===== config.mk =====
export PLATFORM = asap7
export DESIGN_NAME = tick_prescaler_flat
export DESIGN_NICKNAME = d
export VERILOG_FILES = /design/src/rtl/tick_prescaler_if.sv /design/src/rtl/tick_prescaler.sv /design/src/flat_wrapper.sv
export SDC_FILE = /design/constraint.sdc
export NUM_CORES = 1
export LEC_CHECK = 0
export ABC_AREA = 1
export ABC_CLOCK_PERIOD_IN_PS = 335
export BUFFER_PORTS_ARGS = -buffer_cell BUFx3_ASAP7_75t_R
export CAP_MARGIN = 20
export CORE_AREA = 1 1 7.8 13
export CORNER = BC
export DETAILED_ROUTE_END_ITERATION = 8
export DIE_AREA = 0 0 8.8 14
export PLACE_DENSITY = 0.59
export SYNTH_ARGS = -nofsm -noshare
export SYNTH_HDL_FRONTEND = slang
export SYNTH_SLANG_ARGS = --single-unit

===== constraint.sdc =====
# times in ps, capacitances in fF
create_clock -name clk -period 335 [get_ports clk]
set_clock_uncertainty 20 [all_clocks]
set_input_delay 50.25 -clock clk [delete_from_list [all_inputs] [get_ports clk]]
set_output_delay 50.25 -clock clk [all_outputs]
set_load 5 [all_outputs]

===== src/rtl/tick_prescaler_if.sv =====
// Control/status bundle between a tick_prescaler and whatever programs it.
// The master drives run enable and ratio loads; the slave reports tick and ratio state.
interface tick_prescaler_if #(
   parameter int DIV_W = 8
);
   logic             en;
   logic             div_load;
   logic [DIV_W-1:0] div_val;
   logic             tick;
   logic [DIV_W-1:0] div_act;
   logic             load_pending;
   logic             load_err;

   modport master (
      output en, div_load, div_val,
      input  tick, div_act, load_pending, load_err
   );

   modport slave (
      input  en, div_load, div_val,
      output tick, div_act, load_pending, load_err
   );
endinterface


===== src/rtl/tick_prescaler.sv =====
// Programmable clock-enable generator: one-cycle tick every div_act cycles.
// Ratio changes are held in a shadow register and only take effect at a period boundary.
module tick_prescaler #(
   parameter int DIV_W       = 8,
   parameter int DEFAULT_DIV = 4
) (
   input  logic              clk,
   input  logic              rst_n,
   tick_prescaler_if.slave   bus
);

   localparam logic [DIV_W-1:0] DIV_RST = DIV_W'(DEFAULT_DIV);

   logic [DIV_W-1:0] cnt_q, cnt_d;
   logic [DIV_W-1:0] div_act_q, div_act_d;
   logic [DIV_W-1:0] shadow_q, shadow_d;
   logic             tick_q, tick_d;
   logic             pending_q, pending_d;
   logic             err_q, err_d;

   logic tc;
   logic boundary;
   logic load_ok;

   assign tc       = (cnt_q == div_act_q - DIV_W'(1));
   // Stopped is always a boundary, so loads made while idle apply on the next edge.
   assign boundary = !bus.en || tc;
   assign load_ok  = bus.div_load && (bus.div_val != '0);

   always_comb begin
      cnt_d     = cnt_q;
      tick_d    = 1'b0;
      div_act_d = div_act_q;
      shadow_d  = shadow_q;
      pending_d = pending_q;
      err_d     = bus.div_load && (bus.div_val == '0);

      if (!bus.en) begin
         cnt_d = '0;
      end else if (tc) begin
         cnt_d  = '0;
         tick_d = 1'b1;
      end else begin
         cnt_d = cnt_q + DIV_W'(1);
      end

      if (boundary) begin
         if (load_ok) begin
            div_act_d = bus.div_val;
            pending_d = 1'b0;
         end else if (pending_q) begin
            div_act_d = shadow_q;
            pending_d = 1'b0;
         end
      end else if (load_ok) begin
         shadow_d  = bus.div_val;
         pending_d = 1'b1;
      end
   end

   always_ff @(posedge clk or negedge rst_n) begin
      if (!rst_n) begin
         cnt_q     <= '0;
         tick_q    <= 1'b0;
         div_act_q <= DIV_RST;
         shadow_q  <= '0;
         pending_q <= 1'b0;
         err_q     <= 1'b0;
      end else begin
         cnt_q     <= cnt_d;
         tick_q    <= tick_d;
         div_act_q <= div_act_d;
         shadow_q  <= shadow_d;
         pending_q <= pending_d;
         err_q     <= err_d;
      end
   end

   assign bus.tick         = tick_q;
   assign bus.div_act      = div_act_q;
   assign bus.load_pending = pending_q;
   assign bus.load_err     = err_q;

endmodule


===== src/flat_wrapper.sv =====
// flat-port wrapper written by rule: the top's interface ports become plain ports
module tick_prescaler_flat 
#(
   parameter int DIV_W       = 8,
   parameter int DEFAULT_DIV = 4
)
  (clk, rst_n, bus_en, bus_div_load, bus_div_val, bus_tick, bus_div_act, bus_load_pending, bus_load_err);
  tick_prescaler_if #(.DIV_W(DIV_W)) bus_i ();
  input  logic clk;
  input  logic rst_n;
  input wire logic [$bits(bus_i.en)-1:0] bus_en;
  input wire logic [$bits(bus_i.div_load)-1:0] bus_div_load;
  input wire logic [$bits(bus_i.div_val)-1:0] bus_div_val;
  output wire logic [$bits(bus_i.tick)-1:0] bus_tick;
  output wire logic [$bits(bus_i.div_act)-1:0] bus_div_act;
  output wire logic [$bits(bus_i.load_pending)-1:0] bus_load_pending;
  output wire logic [$bits(bus_i.load_err)-1:0] bus_load_err;
  assign bus_i.en = bus_en;
  assign bus_i.div_load = bus_div_load;
  assign bus_i.div_val = bus_div_val;
  assign bus_tick = bus_i.tick;
  assign bus_div_act = bus_i.div_act;
  assign bus_load_pending = bus_i.load_pending;
  assign bus_load_err = bus_i.load_err;
  tick_prescaler #(.DIV_W(DIV_W), .DEFAULT_DIV(DEFAULT_DIV)) u_core (.clk(clk), .rst_n(rst_n), .bus(bus_i));
endmodule

==> results of run 1 <==
[worst paths after layout]
kind                                              end  depth (start not counted)             startpoint  slack, ps
worst max-delay path            u_core.bus.div_act[1]                         10  u_core.bus.div_act[0]         47
worst min-delay path               u_core.shadow_q[5]                          3         bus_div_val[5]          1
worst max register to register  u_core.bus.div_act[1]                         10  u_core.bus.div_act[0]         47
worst min register to register     u_core.shadow_q[6]                          3     u_core.shadow_q[6]         31
max in group asynchronous       u_core.bus.div_act[2]                          2                  rst_n        256
min in group asynchronous             u_core.cnt_q[7]                          2                  rst_n          2
[repair_timing]
item,CTS,global route
setup buffers,0,0
hold buffers,3,0
hold endpoints to repair,28,0
[routing by layer]
metal | part of all wire | global-route usage | wire, um | vias up
M3 | 0.59 | 0.124 | 273 | 38
M2 | 0.34 | 0.0885 | 155 | 1002
M1 | - | - | - | 767
M7 | 0 | 0 | 0 | -
M4 | 0.043 | 0.0148 | 20 | 15
M6 | 0 | 0 | 0 | 0
M5 | 0.028 | 0.0189 | 13 | 0
[synth_stat cells, drive strengths merged]
| cell type | instances | share of area |
|---|---|---|
| INV | 45 | 0.066 |
| NOR2 | 33 | 0.11 |
| DFFASRHQN | 27 | 0.33 |
| NAND2 | 22 | 0.081 |
| AOI21 | 14 | 0.053 |
| AO21 | 12 | 0.034 |
| NAND3 | 12 | 0.062 |
| OAI21 | 12 | 0.045 |
| AND3 | 11 | 0.035 |
| XOR2 | 11 | 0.059 |
| NOR3 | 10 | 0.052 |
| BUF | 8 | 0.042 |
| AND2 | 4 | 0.011 |
| XNOR2 | 3 | 0.016 |
| OR4 | 1 | 0.0033 |
| TIEHI | 1 | 0.0014 |
[cell type report]
| cell class | instances | share of cell area |
|---|---|---|
| tap | 88 | 0.0701 |
| timing repair buffer | 31 | 0.0745 |
| inverter | 45 | 0.0554 |
| sequential | 27 | 0.280 |
| clock buffer | 4 | 0.0147 |
| tie | 27 | 0.0323 |
| multi-input combinational | 145 | 0.473 |
[stage by stage]
stage	util	instance area, um2	setup WS, ps	total power, uW
2_1_floorplan	-	32.0	73.8	311
3_3_place_gp	0.447	35.8	52.6	335
3_5_place_dp	0.447	35.8	51.8	336
4_1_cts	0.456	36.6	49.2	416
5_1_grt	0.456	36.6	36.6	430
6_report	0.456	36.6	47.2	411
[power groups by stage]
stage               sequential, uW  clock (uW)  combinational [uW]
finish                         127        80.1                 205
global route                   128        86.4                 215
CTS                            127        82.0                 207
detailed placement             130           0                 206
global placement               129           0                 205
floorplan                      126           0                 185
[logic make-up after synthesis]
group | Yosys count
AND/OR/NAND/NOR | 93
flip-flops | 27
other | 1
AO/OA/AOI/OAI | 38
XOR/XNOR | 14
buffers and inverters | 53
[sequential cells by signal, indices dropped and copies added, names as in the netlist]
name / cells
u_core.bus.div_act: 8
u_core.cnt_q: 8
u_core.shadow_q: 8
u_core.bus.load_err: 1
u_core.bus.load_pending: 1
u_core.bus.tick: 1
[worst max-delay path, delay by kind of cell, from the launching register on]
family | cells | cell delay, ps
AOI/OAI and AO/OA | 2 | 25
xor gates and xnor gates | 2 | 43
buffers and inverters | 1 | 32
DFF | 1 | 66
and+or+nand+nor | 5 | 80
==> reports/results.ini, run 1 <==
[finish]
seqCellArea_um2=10.2
multiInputGateArea_um2=17.3
final-instance-count-excl-fill=367
final_common_cell=INVx1
diodes=0
layout_common_cells=INVx1, BUFx3, DFFASRHQNx1, TIEHIx1, NOR2x1
area_delta_synth_final_pct=18.4
fillCellCount=472
layout.nets=292
drive_above_1_share=0.258

[route]
vias_per_cell=4.96
post-route-drc-count=0
firstDrtPassIters=2
wl_per_cell_um=1.26
routed_wl_um=462
ant_nets=0
vias=1822
drt-initial-drc-count=26

[grt]
grt.overflow.total=0
grt_pass1_vias=1851
grt_max_degree=28
grt_pass1_wl_um=800
grt_use_total=0.0515

[sta]
tns_ps=0
hold_violations=0
rsz0062_at_grt=false
tightestPinTransition_ps=67.5
slew_headroom=0.789
fin_crit_sh=0.859
holdWs_ps=1.23
slew_violations=0
setup_viol=0
finalCriticalPeriod_ps=288
max_freq_mhz=3470

[job]
drv_cap=0

[worst_setup_path]
arrival_ps=298
crit_top_cell=NAND2x2
worstSetupPathType=reg -> reg
critPathMaxStageDelay_ps=66
cp-end-kind=register
path_max_fanout=22
start_kind=register
crit_required_ps=345
slowest_stage=DFFASRHQNx1
crit_path_cell_trace=NAND2x2, NOR2x2, NAND2x2, XOR2x1, XOR2x1, NOR2x1, AOI21x1, BUFx3, OAI21x1, NAND2x2

[clock_network]
cts_tree=done
clk_latency_ps=42
htreeDepth=1
cts_buffers=3
cts_num_sinks=27
cts_buffer_depth=2
clock-root-buffer=BUFx4
path_clk_slew_ps=22
postCtsResizedCells=0

[yosys]
avgSynthCellArea_um2=0.137
yosysWarnings=1
syn_area_um2=30.9
ys_seq_elements=27
yosys.area_share.simple=0.353
syn_inst=226
synth_compound_area_frac=0.132
synth-adder-area-share=0
synth_xor_xnor_area_share=0.0746
ys_seq_area_frac=0.331
synth_comb_area_leader=simple AND/OR/NAND/NOR gates
ys_types=22

[placed_design]
gp_congestion=0.515
hpwl_um=384
io_buffers=22
dp_cells=360

[die]
initial_core_util=0.385
io_pins=23
die_h_um=14
core_um2=80.2
die_area_um2=123
rows=44
fp.dieW_um=8.80

[pwr]
combPwrFrac=0.498
pwr-share-clk=0.195
p_int_uw=237
pwr_density_cell_mw_per_mm2=11200
swShare=0.424
vdd_drop_max_mv=2.37
p_leak_uw=0.0181
seqPwrFrac=0.308
switching_power_uw=174

[worst_hold_path]
min-delay-path-class=in -> reg

[outcome]
status=complete, no violations

Power figures use the tool's default switching activity.
==> run 2, diff against run 1 <==
--- a/config.mk
+++ b/config.mk
@@ -9,11 +9,13 @@
 export ABC_CLOCK_PERIOD_IN_PS = 335
 export BUFFER_PORTS_ARGS = -buffer_cell BUFx3_ASAP7_75t_R
 export CAP_MARGIN = 20
+export CELL_PAD_IN_SITES_DETAIL_PLACEMENT = 1
+export CELL_PAD_IN_SITES_GLOBAL_PLACEMENT = 1
 export CORE_AREA = 1 1 7.8 13
 export CORNER = BC
 export DETAILED_ROUTE_END_ITERATION = 8
 export DIE_AREA = 0 0 8.8 14
-export PLACE_DENSITY = 0.59
+export PLACE_DENSITY = 0.7
 export SYNTH_ARGS = -nofsm -noshare
 export SYNTH_HDL_FRONTEND = slang
 export SYNTH_SLANG_ARGS = --single-unit
==> reports/results.ini, run 2 (synthesis gave the netlist of run 1 again) <==
[worst_setup_path]
worstSetupPathType=reg -> reg
path_max_fanout=22  ; unchanged
start_kind=register
crit_required_ps=345  ; about the same
r2r_slack_ps=45  ; -2 ps
cp-end-kind=register
arrival_ps=300  ; +2 ps

[route]
routed_wl_um=508  ; +10%
vias=1885  ; +3.5%
routed-wl-m4_um=21  ; +5.0%
drt-initial-drc-count=26  ; unchanged
wl_per_cell_um=1.38  ; +10%
post-route-drc-count=0  ; unchanged
wl_m3_um=302  ; +11%
wirelength_m2_um=169  ; +9.0%
firstDrtPassIters=2  ; unchanged
vias_per_cell=5.14  ; +3.5%
ant_nets=0  ; unchanged

[placed_design]
hpwl_um=416  ; +8.3%
place_area_um2=35.8  ; unchanged
io_buffers=22  ; unchanged
gp_congestion=0.497  ; -3.6%

[finish]
seqCellArea_um2=10.2  ; unchanged
final_common_cell=INVx1
layout_common_cells=INVx1, BUFx3, DFFASRHQNx1, TIEHIx1, NOR2x1
multiInputGateArea_um2=17.3  ; unchanged
design_area_um2=36.4  ; -0.44%
area_delta_synth_final_pct=17.9
drive_above_1_share=0.258  ; unchanged
diodes=0  ; unchanged
layout.nets=292  ; unchanged
fillCellCount=541  ; +15%

[die]
initial_core_util=0.385  ; unchanged
die_h_um=14  ; unchanged
fp.dieW_um=8.80  ; unchanged
core_um2=80.2  ; unchanged
die_area_um2=123  ; unchanged
io_pins=23  ; unchanged
rows=44  ; unchanged

[job]
drv_cap=0  ; unchanged

[sta]
slew_headroom=0.665  ; -0.124
setup_viol=0  ; unchanged
fin_crit_sh=0.866  ; +0.00691
rsz0062_at_grt=false
tns_ps=0  ; unchanged
tightestPinTransition_ps=107  ; +39.6 ps
finalCriticalPeriod_ps=290  ; +2.31 ps
slew_violations=0  ; unchanged
hold_violations=0  ; unchanged
max_freq_mhz=3450  ; -0.80%

[grt]
grt_pass1_vias=2017  ; +9.0%
grt_max_degree=28  ; unchanged
grt_use_total=0.0567  ; +0.00526
grt_pass1_wl_um=890  ; +11%
grt.overflow.total=0  ; unchanged

[clock_network]
clk_latency_ps=41  ; about the same
postCtsHoldBufs=3  ; unchanged
postCtsResizedCells=0  ; unchanged
cts_setup_buffers=0  ; unchanged
htreeDepth=1  ; unchanged
cts_buffers=3  ; unchanged
path_clk_slew_ps=21  ; about the same
cts_tree=done
cts_buffer_depth=2  ; unchanged
clock-root-buffer=BUFx4
cts_num_sinks=27  ; unchanged

[pwr]
p_leak_uw=0.0179  ; -1.0%
vdd_drop_max_mv=2.25  ; -4.9%
power_uw=396  ; -3.7%
pwr_density_cell_mw_per_mm2=10900  ; -3.3%

[worst_hold_path]
min-delay-path-class=in -> async

[outcome]
status=complete, no violations

-- run 2: layout make-up --
class / instances / share of cell area
timing repair buffer: 31 / 0.0749
tap: 88 / 0.0705
clock buffer: 4 / 0.0104
tie: 27 / 0.0324
multi-input combinational: 145 / 0.475
inverter: 45 / 0.0556
sequential: 27 / 0.281
-- run 2: worst max-delay path, stage by stage (launching register included) --
cell	delay [ps]
DFFASRHQNx1	67
NAND2x2	22
NOR2x2	19
NAND2x2	15
XOR2x1	24
XOR2x1	20
NOR2x1	14
AOI21x1	10
BUFx3	34
OAI21x1	16
NAND2x2	11
-- run 2: where the power goes --
group	internal (uW)	switching, uW
logic	85.0	121
clock network	25.6	37.6
registers	110	16.5
-- run 2: path summary, 6_finish.rpt --
check | start | depth (start not counted) | to
setup / recovery | u_core.bus.div_act[0] | 10 | u_core.bus.div_act[2]
hold / removal | rst_n | 2 | u_core.bus.tick
setup reg to reg | u_core.bus.div_act[0] | 10 | u_core.bus.div_act[2]
hold reg to reg | u_core.shadow_q[5] | 3 | u_core.shadow_q[5]
max in group asynchronous | rst_n | 2 | u_core.bus.div_act[2]
min in group clk | bus_div_val[6] | 3 | u_core.shadow_q[6]
-- run 2: per-layer routing --
metal | GRT usage | part of all wire
M4 | 0.0134 | 0.041
M2 | 0.0996 | 0.33
M6 | 0 | 0
M3 | 0.139 | 0.59
M7 | 0 | 0
M5 | 0.0185 | 0.028
-- run 2: stage by stage --
step | utilization | setup WS (ps) | hold WS, ps | cells
floorplan | - | 73.8 | 4.46 | 252
global placement | 0.447 | 51.0 | 31.0 | 360
detailed placement | 0.447 | 45.9 | 32.1 | 360
finish | 0.454 | 44.9 | 0.706 | 367
global route | 0.454 | 33.9 | 1.29 | 367
CTS | 0.454 | 42.8 | 1.87 | 367
==> run 3, diff against run 2 <==
--- a/config.mk
+++ b/config.mk
@@ -7,7 +7,7 @@
 export LEC_CHECK = 0
 export ABC_AREA = 1
 export ABC_CLOCK_PERIOD_IN_PS = 335
-export BUFFER_PORTS_ARGS = -buffer_cell BUFx3_ASAP7_75t_R
+export BUFFER_PORTS_ARGS = -buffer_cell BUFx2_ASAP7_75t_R
 export CAP_MARGIN = 20
 export CELL_PAD_IN_SITES_DETAIL_PLACEMENT = 1
 export CELL_PAD_IN_SITES_GLOBAL_PLACEMENT = 1
==> reports/results.ini, run 3 (synthesis gave the netlist of run 1 again) <==
[outcome]
status=complete, no violations

[job]
drv_cap=0  ; unchanged

[pwr]
vdd_drop_max_mv=2.24  ; -0.59%
p_leak_uw=0.0176  ; -2.0%
pwr_density_cell_mw_per_mm2=10800  ; -0.78%

[finish]
area_delta_synth_final_pct=17.3
seqCellArea_um2=10.2  ; unchanged
final_common_cell=INVx1
fin_util=0.452  ; -0.00218
multiInputGateArea_um2=17.3  ; unchanged
drive_above_1_share=0.261  ; +0.00265
diodes=0  ; unchanged
fillCellCount=562  ; +3.9%
layout.nets=293  ; +0.34%
layout_common_cells=INVx1, DFFASRHQNx1, TIEHIx1, BUFx2, NOR2x1

[grt]
grt_max_degree=28  ; unchanged
grt_pass1_wl_um=872  ; -2.0%
grt_use_total=0.0567  ; -0.0000804
grt_pass1_vias=1985  ; -1.6%
grt.overflow.total=0  ; unchanged

[placed_design]
gp_congestion=0.513  ; +3.3%
io_buffers=22  ; unchanged
hpwl_um=421  ; +1.2%

[route]
firstDrtPassIters=2  ; unchanged
drt-initial-drc-count=22  ; -15%
vias=1832  ; -2.8%
post-route-drc-count=0  ; unchanged
vias_per_cell=4.98  ; -3.1%
routed_wl_um=504  ; -0.79%
ant_nets=0  ; unchanged
wl_per_cell_um=1.37  ; -1.1%

[worst_setup_path]
worstReg2RegStart=u_core.bus.div_act[0]
cp-end-kind=register
crit_required_ps=344  ; about the same
path_max_fanout=16  ; -27%
rr_worst_depth=10  ; unchanged
start_kind=register
worstSetupPathType=reg -> reg
r2r_slack_ps=40  ; -5 ps
endpoint=u_core.bus.div_act[1]
rr_endpoint=u_core.bus.div_act[1]
crit_start=u_core.bus.div_act[0]
arrival_ps=304  ; +4 ps

[sta]
finalCriticalPeriod_ps=295  ; +4.57 ps
tightestPinTransition_ps=104  ; -2.91 ps
tns_ps=0  ; unchanged
max_freq_mhz=3390  ; -1.6%
slew_violations=0  ; unchanged
hold_violations=0  ; unchanged
fin_crit_sh=0.880  ; +0.0136
slew_headroom=0.674  ; +0.00908
rsz0062_at_grt=false
setup_viol=0  ; unchanged

[clock_network]
cts_tree=done
cts_num_sinks=27  ; unchanged
htreeDepth=1  ; unchanged
clock-root-buffer=BUFx4
path_clk_slew_ps=21  ; about the same
cts_buffers=3  ; unchanged
clk_latency_ps=42  ; about the same
cts_buffer_depth=2  ; unchanged
postCtsResizedCells=0  ; unchanged

[worst_hold_path]
min-delay-path-class=in -> reg

[die]
io_pins=23  ; unchanged
core_um2=80.2  ; unchanged
rows=44  ; unchanged
die_area_um2=123  ; unchanged
fp.dieW_um=8.80  ; unchanged
initial_core_util=0.385  ; unchanged
die_h_um=14  ; unchanged

run 3: routing by layer:
layer / routed length, um / share of wire / vias up / track usage
M4: 26 / 0.052 / 13 / 0.0151
M2: 157 / 0.31 / 1009 / 0.0932
M7: 0 / 0 / - / 0
M6: 0 / 0 / 0 / 0
M3: 305 / 0.61 / 40 / 0.141
M1: - / - / 770 / -
M5: 14 / 0.028 / 0 / 0.0209
run 3: worst min-delay path by stage:
stage | to | slack [ps] | from | depth (start not counted)
floorplan | u_core.bus.div_act[2] | 4 | rst_n | 0
global placement | u_core.shadow_q[5] | 31 | u_core.shadow_q[5] | 3
CTS | u_core.shadow_q[5] | 3 | bus_div_val[5] | 3
finish | u_core.shadow_q[5] | 4 | bus_div_val[5] | 3
detailed placement | u_core.shadow_q[5] | 32 | u_core.shadow_q[5] | 3
global route | u_core.shadow_q[5] | 3 | bus_div_val[5] | 3
run 3: per-stage QoR:
stage	setup slack [ps]	total power, uW	instances	hold slack [ps]	area (um2)
5_1_grt	25.9	410	368	3.29	36.2
4_1_cts	39.7	397	368	3.00	36.2
3_5_place_dp	41.3	334	361	31.7	35.6
2_1_floorplan	73.8	311	252	4.46	32.0
3_3_place_gp	44.2	332	361	31.2	35.6
6_report	40.3	391	368	3.87	36.2
run 3: layout make-up:
type	instances	area share
well taps	88	0.0708
repair buffers	32	0.0704
inverters	45	0.0559
flip-flops and latches	27	0.282
clock buffers	4	0.0105
multi-input cells	145	0.477
tie cells	27	0.0326
run 3: repair_timing:
| action | 4_1_cts | 5_1_grt |
|---|---|---|
| setup buffers | 0 | 0 |
| hold endpoints to repair | 8 | 0 |
| hold buffers | 3 | 0 |
run 3: where the power goes:
| group | total [uW] | leakage, uW | switching (uW) | internal [uW] |
|---|---|---|---|---|
| Clock | 62.4 | 0.000272 | 36.8 | 25.5 |
| Sequential | 127 | 0.00303 | 16.4 | 110 |
| Combinational | 202 | 0.0143 | 120 | 81.7 |
run 3: critical path, stage by stage (launching register included):
cell and delay (ps):
DFFASRHQNx1 66, NAND2x2 22, NOR2x2 19, NAND2x2 15
XOR2x1 24, XOR2x1 19, NOR2x1 13, AOI21x1 28
BUFx6f 26, OAI21x1 13, NAND2x2 10
